$ cat src/rtl/sparhixcel_pkg.sv
// Shared definitions for the SparhixCel output path: SA controller state encodings,
// the output BRAM writer FSM state type and the bank-count helper.
package sparhixcel_pkg;

   localparam logic [3:0] SA_IDLE    = 4'd0;
   localparam logic [3:0] SA_COMPUTE = 4'd1;
   localparam logic [3:0] SA_FLUSH   = 4'd2;

   typedef enum logic [1:0] {
      WR_IDLE,
      WR_COLLECT,
      WR_DRAIN,
      WR_WAIT_READY
   } writer_state_t;

   // One bank per group of N_COLS_ARRAY filters, rounded up.
   function automatic int n_banks(input int filters, input int cols);
      return (filters + cols - 1) / cols;
   endfunction

endpackage

$ cat src/rtl/output_lane_relu.sv
// Single-lane ReLU clamp: negative signed values become zero, others pass through.
module output_lane_relu #(
   parameter int DATA_WIDTH = 16
) (
   input  logic [DATA_WIDTH-1:0] value,
   output logic [DATA_WIDTH-1:0] clamped
);

   assign clamped = value[DATA_WIDTH-1] ? '0 : value;

endmodule

$ cat src/rtl/output_bram_writer.sv
// Collects systolic-array result vectors into the output BRAM banks and hands full or flushed
// banks to output_ctrl. Build option: OUTPUT_RELU_EN clamps negative lanes to zero on the write path.
module output_bram_writer
   import sparhixcel_pkg::*;
#(
   parameter int NUMBER_SUPPORTED_FILTERS = 30,
   parameter int N_COLS_ARRAY             = 16,
   parameter int DATA_WIDTH               = 16,
   parameter int BRAM_ADDR_WIDTH          = 11,
   localparam int N_BANKS = n_banks(NUMBER_SUPPORTED_FILTERS, N_COLS_ARRAY),
   localparam int GROUP_W = (N_BANKS > 1) ? $clog2(N_BANKS) : 1,
   localparam int NG_W    = $clog2(N_BANKS + 1),
   localparam int VEC_W   = N_COLS_ARRAY * DATA_WIDTH
) (
   input  logic                       clk_i,
   input  logic                       general_rst_i,
   input  logic [3:0]                 sa_state_i,
   input  logic [NG_W-1:0]            num_groups_i,
   input  logic                       sa_valid_i,
   input  logic [GROUP_W-1:0]         sa_group_i,
   input  logic [VEC_W-1:0]           sa_data_i,
   output logic                       sa_ready_o,
   output logic [0:N_BANKS-1]         bram_wr_en_a_o,
   output logic [BRAM_ADDR_WIDTH-1:0] bram_wr_address_a_o,
   output logic [VEC_W-1:0]           bram_wr_data_a_o,
   output logic                       order_empty_bram_o,
   output logic [BRAM_ADDR_WIDTH:0]   fill_count_o,
   input  logic                       bram_ready_i,
   output logic                       group_err_o
);

   writer_state_t              state, state_next;
   logic [BRAM_ADDR_WIDTH-1:0] wr_addr;
   logic [BRAM_ADDR_WIDTH:0]   fill_count, fill_calc;
   logic [NG_W-1:0]            num_groups_q, group_ext;
   logic [VEC_W-1:0]           lane_data;
   logic full, partial, flush_pending, flush_drain, pipe_valid, group_err;
   logic accept, bad_group, last_group, enter_collect;

`ifdef OUTPUT_RELU_EN
   for (genvar i = 0; i < N_COLS_ARRAY; i++) begin : g_relu
      output_lane_relu #(.DATA_WIDTH(DATA_WIDTH)) u_relu (
         .value  (sa_data_i[i*DATA_WIDTH +: DATA_WIDTH]),
         .clamped(lane_data[i*DATA_WIDTH +: DATA_WIDTH])
      );
   end
`else
   assign lane_data = sa_data_i;
`endif

   assign group_ext  = NG_W'(sa_group_i);
   assign bad_group  = group_ext >= num_groups_q;
   assign last_group = group_ext == (num_groups_q - NG_W'(1));
   assign sa_ready_o = (state == WR_COLLECT) && !full && !flush_pending;
   assign accept     = sa_valid_i && sa_ready_o;
   // A half-written row still occupies one word in the banks that did receive data.
   assign fill_calc  = full ? {1'b1, {BRAM_ADDR_WIDTH{1'b0}}}
                            : ({1'b0, wr_addr} + {{BRAM_ADDR_WIDTH{1'b0}}, partial});
   assign enter_collect      = (state != WR_COLLECT) && (state_next == WR_COLLECT);
   assign order_empty_bram_o = (state == WR_DRAIN);
   assign fill_count_o       = fill_count;
   assign group_err_o        = group_err;

   always_ff @(posedge clk_i) begin
      if (general_rst_i) state <= WR_IDLE;
      else               state <= state_next;
   end

   always_comb begin
      state_next = state;
      case (state)
         WR_IDLE:       if (sa_state_i == SA_COMPUTE) state_next = WR_COLLECT;
         // Drain only once the last accepted beat has left the write register.
         WR_COLLECT:    if ((full || flush_pending) && !pipe_valid)
                           state_next = (fill_calc == '0) ? WR_IDLE : WR_DRAIN;
         WR_DRAIN:      state_next = WR_WAIT_READY;
         WR_WAIT_READY: if (bram_ready_i) state_next = flush_drain ? WR_IDLE : WR_COLLECT;
         default:       state_next = WR_IDLE;
      endcase
   end

   always_ff @(posedge clk_i) begin
      if (general_rst_i) begin
         wr_addr       <= '0;
         full          <= 1'b0;
         partial       <= 1'b0;
         flush_pending <= 1'b0;
         flush_drain   <= 1'b0;
         num_groups_q  <= '0;
         fill_count    <= '0;
         group_err     <= 1'b0;
      end else begin
         if (state == WR_IDLE && state_next == WR_COLLECT) num_groups_q <= num_groups_i;
         if (enter_collect) begin
            wr_addr       <= '0;
            full          <= 1'b0;
            partial       <= 1'b0;
            flush_pending <= 1'b0;
         end else if (state == WR_COLLECT) begin
            if (sa_state_i == SA_FLUSH) flush_pending <= 1'b1;
            if (accept && bad_group) group_err <= 1'b1;
            if (accept && !bad_group) begin
               if (last_group) begin
                  partial <= 1'b0;
                  if (wr_addr == {BRAM_ADDR_WIDTH{1'b1}}) full <= 1'b1;
                  else                                   wr_addr <= wr_addr + 1'b1;
               end else begin
                  partial <= 1'b1;
               end
            end
         end
         if (state == WR_COLLECT && state_next == WR_DRAIN) begin
            fill_count  <= fill_calc;
            flush_drain <= flush_pending;
         end
      end
   end

   always_ff @(posedge clk_i) begin
      if (general_rst_i) begin
         pipe_valid          <= 1'b0;
         bram_wr_en_a_o      <= '0;
         bram_wr_address_a_o <= '0;
         bram_wr_data_a_o    <= '0;
      end else begin
         pipe_valid     <= accept;
         bram_wr_en_a_o <= '0;
         if (accept) begin
            for (int b = 0; b < N_BANKS; b++)
               if (!bad_group && group_ext == NG_W'(b)) bram_wr_en_a_o[b] <= 1'b1;
            bram_wr_address_a_o <= wr_addr;
            bram_wr_data_a_o    <= lane_data;
         end
      end
   end

endmodule

$ cat config.mk
export PLATFORM = ihp-sg13g2
export DESIGN_NAME = output_bram_writer
export DESIGN_NICKNAME = d
export VERILOG_FILES = /design/src/rtl/sparhixcel_pkg.sv /design/src/rtl/output_lane_relu.sv /design/src/rtl/output_bram_writer.sv
export SDC_FILE = /design/constraint.sdc
export NUM_CORES = 1
export LEC_CHECK = 0
export ABC_AREA = 1
export BUFFER_PORTS_ARGS = -buffer_cell sg13g2_buf_2
export CAP_MARGIN = 20
export CORE_AREA = 20 20 260 239
export CTS_BUF_LIST = sg13g2_buf_4
export CTS_CLUSTER_DIAMETER = 120
export DETAILED_ROUTE_END_ITERATION = 12
export DIE_AREA = 0 0 280 259
export GPL_TIMING_DRIVEN = 0
export PLACE_DENSITY = 0.75
export SLEW_MARGIN = 10
export SYNTH_ARGS = -nofsm -noshare
export SYNTH_HDL_FRONTEND = slang
export SYNTH_SLANG_ARGS = --single-unit
$ cat constraint.sdc
create_clock -name clk_i -period 2 [get_ports clk_i]
set_input_delay 0.3 -clock clk_i [delete_from_list [all_inputs] [get_ports clk_i]]
set_output_delay 0.3 -clock clk_i [all_outputs]
set_load 0.005 [all_outputs]
==> flow_summary_export.csv, run 1 <==
group,metric,value,unit
status,outcome,"completed",
worst_setup_path,cp_max_fo,8,
detailed_routing,firstDrtPassIters,5,
cts,cts_tree,"done",
pwr,p_leak,1360,nW
logic_synthesis,synthFlopType,"dfrbpq_1",
worst_setup_path,reg2reg_to,"fill_count_o[10]",
sta,fin_skew,18.9,ps
detailed_routing,vias,12500,
cts,cts_made_buffers,47,
global_routing,grt_usage,0.120,
worst_setup_path,cp-start-kind,"flop",
logic_synthesis,synthMostInstantiatedCell,"dfrbpq_1",
worst_setup_path,cpMostUsedCell,"nor2_1",
cts,cts_setup_buffers,0,
pwr,p_comb_frac,0.062,
global_routing,grt_pass1_wl,97800,microns
global_routing,grt_antenna_before_repair,0,
detailed_routing,drc,0,
finish,nets,2654,
pwr,power_density,351,nW/um^2
pwr,p_seq_frac,0.739,
finish,final_core_util,0.624,
finish,finalInstanceArea,32200,sq um
worst_setup_path,slowest_delay,200,ps
sta,setup_viol,0,
place,placed_cells,2338,
pwr,p_clk_frac,0.199,
global_routing,grt_pass1_vias,12700,
cts,cts.htree.levels,3,
sta,drv_fanout,0,
worst_hold_path,hold_class,"input pin to flop",
finish,multi_input_area,6460,sq um
logic_synthesis,synthDistinctLibCells,24,
detailed_routing,vias_per_cell,5.24,
worst_setup_path,cp_top_family,"simple AND/OR/NAND/NOR gates",
cts,cts_root_buffer,"buf_4",
detailed_routing,drt_iter0_drc,634,
detailed_routing,ant_nets,0,
floorplanning,die-area,72500,sq um
sta,max_slew_margin,0.898,
sta,worst_pin_slew,257,ps
logic_synthesis,seq_area_frac_synth,0.627,
worst_setup_path,reg2reg_from,"full",
cts,cts_buffer_depth,3,
worst_setup_path,crit_arrival,2090,ps
global_routing,grt_max_degree,9,
place,dp_hpwl,58300,microns
sta,slew_violations,0,
finish,num_antenna_cells,0,
floorplanning,die_w,280,microns
logic_synthesis,synth.top_cells.by_count,"dfrbpq_1 (302), inv_1 (283), a21oi_1 (282)",
finish,fillCellCount,2799,
finish,drive_above_1_share,0.271,
place,gp_congestion,0.573,
floorplanning,tapCellCount,0,
worst_hold_path,holdPathStages,2,
sta,fmax,548,MHz
worst_setup_path,r2r_slack,180,ps
floorplanning,rows,57,
logic_synthesis,yosysTopAreaCell,"dfrbpq_1",
logic_synthesis,synth_cells,1394,
place,place_area,31500,sq um
detailed_routing,wl_per_cell,28.9,microns
sta,rsz0062_at_grt,"no",
global_routing,grt_overflow,0,
cts,cts.sinks,302,
logic_synthesis,synth_area,23600,sq um
place,pre_cts_slack,-131,ps
sta,setup_slack,176,ps
logic_synthesis,yosys_warnings,1,
logic_synthesis,ys_top_cells_by_area,"dfrbpq_1 (63%), a21oi_1 (11%), o21ai_1 (11%)",
worst_setup_path,path_cells,"buf_8 > buf_1 > inv_1 > nand3_1 > nand2_1 > nor2_1 > nand2_1 > nor2_1 > nand3_1 > nand2_2 > nand2_2 > inv_2 > buf_8 > buf_1 > nor2_1 > nor3_2",
finish,area_growth,36.4,%
floorplanning,die_h,259,microns
pwr,switching_share,0.158,
cts,clock_latency,390,ps
finish,regArea,14800,sq um
finish,stdcell_count,2388,
worst_hold_path,hold_path_end,"bram_wr_en_a_o[0]",
sta,setup_tns,0,ps
worst_setup_path,path_buf_inv,6,
floorplanning,core_area,51600,sq um
logic_synthesis,synth.ff_latch_count,302,
sta,hold_viol,0,
worst_setup_path,worstSetupEndpointType,"flop",
logic_synthesis,syn_area_per_cell,16.9,sq um
logic_synthesis,yosysTopAreaCellShare,0.627,
worst_setup_path,cp.required,2260,ps
detailed_routing,wirelength,68900,microns
floorplanning,start_util,0.458,
pwr,peakVddDrop,6.56,mV
job,maxCapViolations,0,
worst_setup_path,r2r_cells,16,
place,port-buffer-count,549,
worst_setup_path,critPathKind,"flop to flop",
sta,fin_crit,1820,ps
pwr,p_int,9.51,mW
cts,clk_pin_slew_worst_paths,50,ps
worst_setup_path,cp_slowest_cell,"dfrbpq_1",
worst_hold_path,hold_start,"sa_group_i",
sta,period_share,0.912,
pwr,switchingPower,1.79,mW
floorplanning,ioPinCount,551,
[sequential cells by signal, summed over array words and instances, names as in the netlist]
signal	flops
wr_addr	11
full	1
bram_wr_en_a_o	2
partial	1
flush_drain	1
state	2
num_groups_q	2
group_err_o	1
bram_wr_data_a_o	256
flush_pending	1
bram_wr_address_a_o	11
pipe_valid	1
fill_count_o	12
[cell usage in the layout, fill, tap and decap left out]
cell type and n:
buf_1 172, nor2b_1 26, nand2_2 8, xnor2_1 6, tiehi 302, nor2_1 31, nand3_1 15, nor3_2 9
nor2b_2 2, nand4_1 2, nor3_1 3, inv_1 283, buf_2 561, dfrbpq_1 302, and3_1 1, a21o_1 1
nand2b_1 2, inv_2 3, o21ai_1 280, buf_8 5, nor2_2 8, a21oi_1 282, nor4_1 1, buf_4 51
nand2_1 32
[repair_timing]
action | in CTS | in global routing
resized for setup | 2 | 12
hold buffers | 0 | 0
endpoints found under the setup margin | 64 | 90
[through the flow]
| stage | hold WS [ps] | power [mW] |
|---|---|---|
| after floorplan | 269 | 8.74 |
| after global placement | 274 | 9.11 |
| after detailed placement | 275 | 9.16 |
| after CTS | 39.3 | 11.3 |
| after global routing | 20.3 | 11.6 |
| final | 69.8 | 11.3 |
[layer usage]
| layer | up-vias | wire [microns] | GRT usage |
|---|---|---|---|
| Metal5 | - | 6 | 0 |
| Metal3 | 316 | 29800 | 0.186 |
| Metal4 | 2 | 2280 | 0.00329 |
| Metal1 | 6427 | - | - |
| Metal2 | 5761 | 36800 | 0.302 |
[layout make-up]
cell class              count  share of cell area
tie cells                 302              0.0680
plain buffers              97              0.0246
clock inverters             1            0.000225
multi-input cells         709               0.201
flip-flops and latches    302               0.459
inverters                 285              0.0483
clock buffers              49              0.0221
repair buffers            643               0.177
[power groups by stage]
stage / Clock [mW] / Combinational, mW / Sequential [mW]
3_5_place_dp: 0 / 0.683 / 8.48
6_report: 2.25 / 0.698 / 8.34
2_1_floorplan: 0 / 0.265 / 8.47
3_3_place_gp: 0 / 0.637 / 8.47
5_1_grt: 2.48 / 0.777 / 8.34
4_1_cts: 2.28 / 0.687 / 8.34
[logic make-up after synthesis]
logic type                Yosys count  synth area share
xor gates and xnor gates            6           0.00369
and+or+nand+nor                   140            0.0536
AOI/OAI and AO/OA                 563             0.216
other                               1          0.000307
buffers and inverters             382            0.0994
DFF                               302             0.627
[worst max path at each step]
stage | slack [ps] | cells past startpoint | from | to
floorplan | 640 | 14 | full | wr_addr[5]
global placement | 320 | 9 | full | bram_wr_data_a_o[131]
detailed placement | -130 | 13 | full | bram_wr_data_a_o[113]
CTS | 40 | 12 | full | bram_wr_data_a_o[129]
global route | 0.1 | 16 | wr_addr[3] | fill_count_o[10]
finish | 180 | 16 | full | fill_count_o[10]
Power figures use the tool's default switching activity.
==> inputs of run 2 (changes only) <==
- CORE_AREA: 20 20 260 239 -> 20 20 263 242
- DIE_AREA: 0 0 280 259 -> 0 0 283 262
- PLACE_DENSITY: 0.75 -> 0.73
==> flow_summary_export.csv, run 2 (synthesized netlist as in run 1, its figures left out) <==
group,metric,value,unit
finish,num_antenna_cells,0,
worst_setup_path,worstSetupEndpointType,"flop",
finish,area_growth,36.5,%
pwr,p_seq_frac,0.738,
worst_setup_path,crit_end,"bram_wr_data_a_o[128]",
cts,cts_tree,"done",
pwr,totalPowerFinal,11.3,mW
finish,drive_above_1_share,0.270,
pwr,switching_share,0.159,
finish,finalInstanceArea,32200,sq um
worst_setup_path,cp_max_fo,8,
worst_setup_path,path_cells,"buf_8 > buf_2 > nor2_2 > nor2b_2 > nand2_2 > buf_4 > buf_1 > buf_4 > buf_1 > buf_2 > buf_1 > buf_2 > a21oi_1",
global_routing,grt_pass1_wl,98200,microns
status,outcome,"completed",
place,port-buffer-count,549,
finish,final_core_util,0.607,
detailed_routing,ant_nets,0,
sta,fin_crit,1810,ps
global_routing,grt_usage,0.117,
floorplanning,ioPinCount,551,
pwr,p_comb_frac,0.062,
sta,period_share,0.907,
worst_setup_path,cp_slowest_cell,"dfrbpq_1",
worst_setup_path,cp-start-kind,"flop",
worst_setup_path,cp_top_family,"buffers and inverters",
sta,fmax,551,MHz
floorplanning,die-area,74100,sq um
sta,worst_pin_slew,270,ps
sta,max_slew_margin,0.892,
pwr,switchingPower,1.80,mW
place,dp_hpwl,58000,microns
finish,largest_reg_flops,256,
worst_setup_path,reg2reg_to,"bram_wr_data_a_o[128]",
detailed_routing,drc,0,
floorplanning,tapCellCount,0,
finish,nets,2656,
floorplanning,die_w,283,microns
worst_setup_path,cp.required,2280,ps
global_routing,grt_overflow,0,
floorplanning,core_area,53100,sq um
pwr,p_clk_frac,0.200,
worst_setup_path,r2r_slack,190,ps
pwr,peakVddDrop,4.70,mV
job,maxCapViolations,0,
worst_hold_path,holdPathStages,3,
detailed_routing,vias,12600,
worst_setup_path,reg2reg_from,"full",
detailed_routing,firstDrtPassIters,5,
cts,cts.htree.levels,3,
worst_setup_path,crit_arrival,2090,ps
detailed_routing,wirelength,68600,microns
worst_setup_path,critical_path.startpoint,"full",
finish,top_register,"bram_wr_data_a_o",
worst_setup_path,path_buf_inv,9,
cts,clk_pin_slew_worst_paths,60,ps
worst_setup_path,critPathKind,"flop to flop",
sta,drv_fanout,0,
floorplanning,rows,58,
global_routing,grt_max_degree,9,
finish,layout_commonest_cell,"buf_2",
floorplanning,die_h,262,microns
finish,layout_common_cells,"buf_2 (558), dfrbpq_1 (302), tiehi (302), inv_1 (283), a21oi_1 (282)",
worst_setup_path,slowest_delay,200,ps
cts,cts.sinks,302,
global_routing,grt_antenna_before_repair,0,
cts,cts_buffer_depth,3,
place,gp_congestion,0.607,
cts,cts_made_buffers,47,
floorplanning,start_util,0.444,
sta,slew_violations,0,
worst_hold_path,hold_class,"input pin to flop",
sta,setup_viol,0,
worst_setup_path,r2r_cells,13,
cts,cts_root_buffer,"buf_4",
place,pre_cts_slack,-265,ps
detailed_routing,wl_per_cell,28.7,microns
sta,fin_skew,23.5,ps
pwr,power_density,351,nW/um^2
pwr,p_leak,1460,nW
sta,rsz0062_at_grt,"no",
place,place_area,31500,sq um
cts,clock_latency,410,ps
sta,hold_viol,0,
global_routing,grt_pass1_vias,12700,
worst_setup_path,cp.depth,13,
detailed_routing,drt_iter0_drc,752,
detailed_routing,vias_per_cell,5.26,
sta,setup_slack,186,ps
pwr,p_int,9.51,mW
==> run 2: cell count changes in the layout (fill, tap and decap cells not counted) <==
cell           before  now
buf_1             172  175
buf_2             561  558
buf_4              51   52
dlygate4sd3_1       0    1
==> run 2: how the worst min path moves through the flow <==
stage | start | endpoint
5_1_grt | sa_data_i[194] | bram_wr_data_a_o[194]
2_1_floorplan | group_err_o | group_err_o
3_3_place_gp | bram_wr_data_a_o[155] | bram_wr_data_a_o[155]
4_1_cts | sa_group_i | bram_wr_en_a_o[0]
3_5_place_dp | bram_wr_data_a_o[100] | bram_wr_data_a_o[100]
6_report | sa_data_i[197] | bram_wr_data_a_o[197]
==> run 2: area by class of cell <==
type	count	area, sq um
inverters	285	1550
clock buffers	49	711
clock inverters	1	7.26
plain buffers	97	793
tie cells	302	2190
flip-flops and latches	302	14800
fillers	2915	20900
repair buffers	645	5720
multi-input cells	709	6460
==> run 2: worst register-to-register path, stage by stage (launching register included) <==
cell and delay, ps:
dfrbpq_1 200, buf_8 70, buf_2 120, nor2_2 70, nor2b_2 100, nand2_2 30
buf_4 130, buf_1 120, buf_4 150, buf_1 140, buf_2 180, buf_1 150
buf_2 160, a21oi_1 90
==> run 2: power groups by stage <==
stage | clock (mW) | sequential, mW | combinational, mW
after detailed placement | 0 | 8.48 | 0.680
after global routing | 2.49 | 8.34 | 0.774
after global placement | 0 | 8.47 | 0.636
after CTS | 2.28 | 8.34 | 0.683
final | 2.27 | 8.35 | 0.698
after floorplan | 0 | 8.47 | 0.265
==> run 2: stage by stage <==
step	hold slack, ps	cells	TNS [ps]
after detailed placement	277	2338	-12550
after floorplan	269	1695	0
after CTS	23.1	2388	0
after global placement	275	2244	0
after global routing	27.7	2390	0
final	93.4	2390	0
==> run 2: repair_timing <==
| item | CTS | global route |
|---|---|---|
| gates resized for setup | 6 | 5 |
| setup endpoints to repair | 71 | 90 |
| pin swaps | 0 | 1 |
| hold buffers | 0 | 1 |
| endpoints found under the hold margin | 0 | 1 |
| setup buffers | 0 | 1 |
==> run 2: routing by layer <==
layer / track usage / vias up / wire (microns)
Metal1: - / 6430 / -
Metal2: 0.302 / 5839 / 37100
Metal3: 0.178 / 311 / 29100
Metal4: 0.00308 / 0 / 2450
Metal5: 0 / - / 0
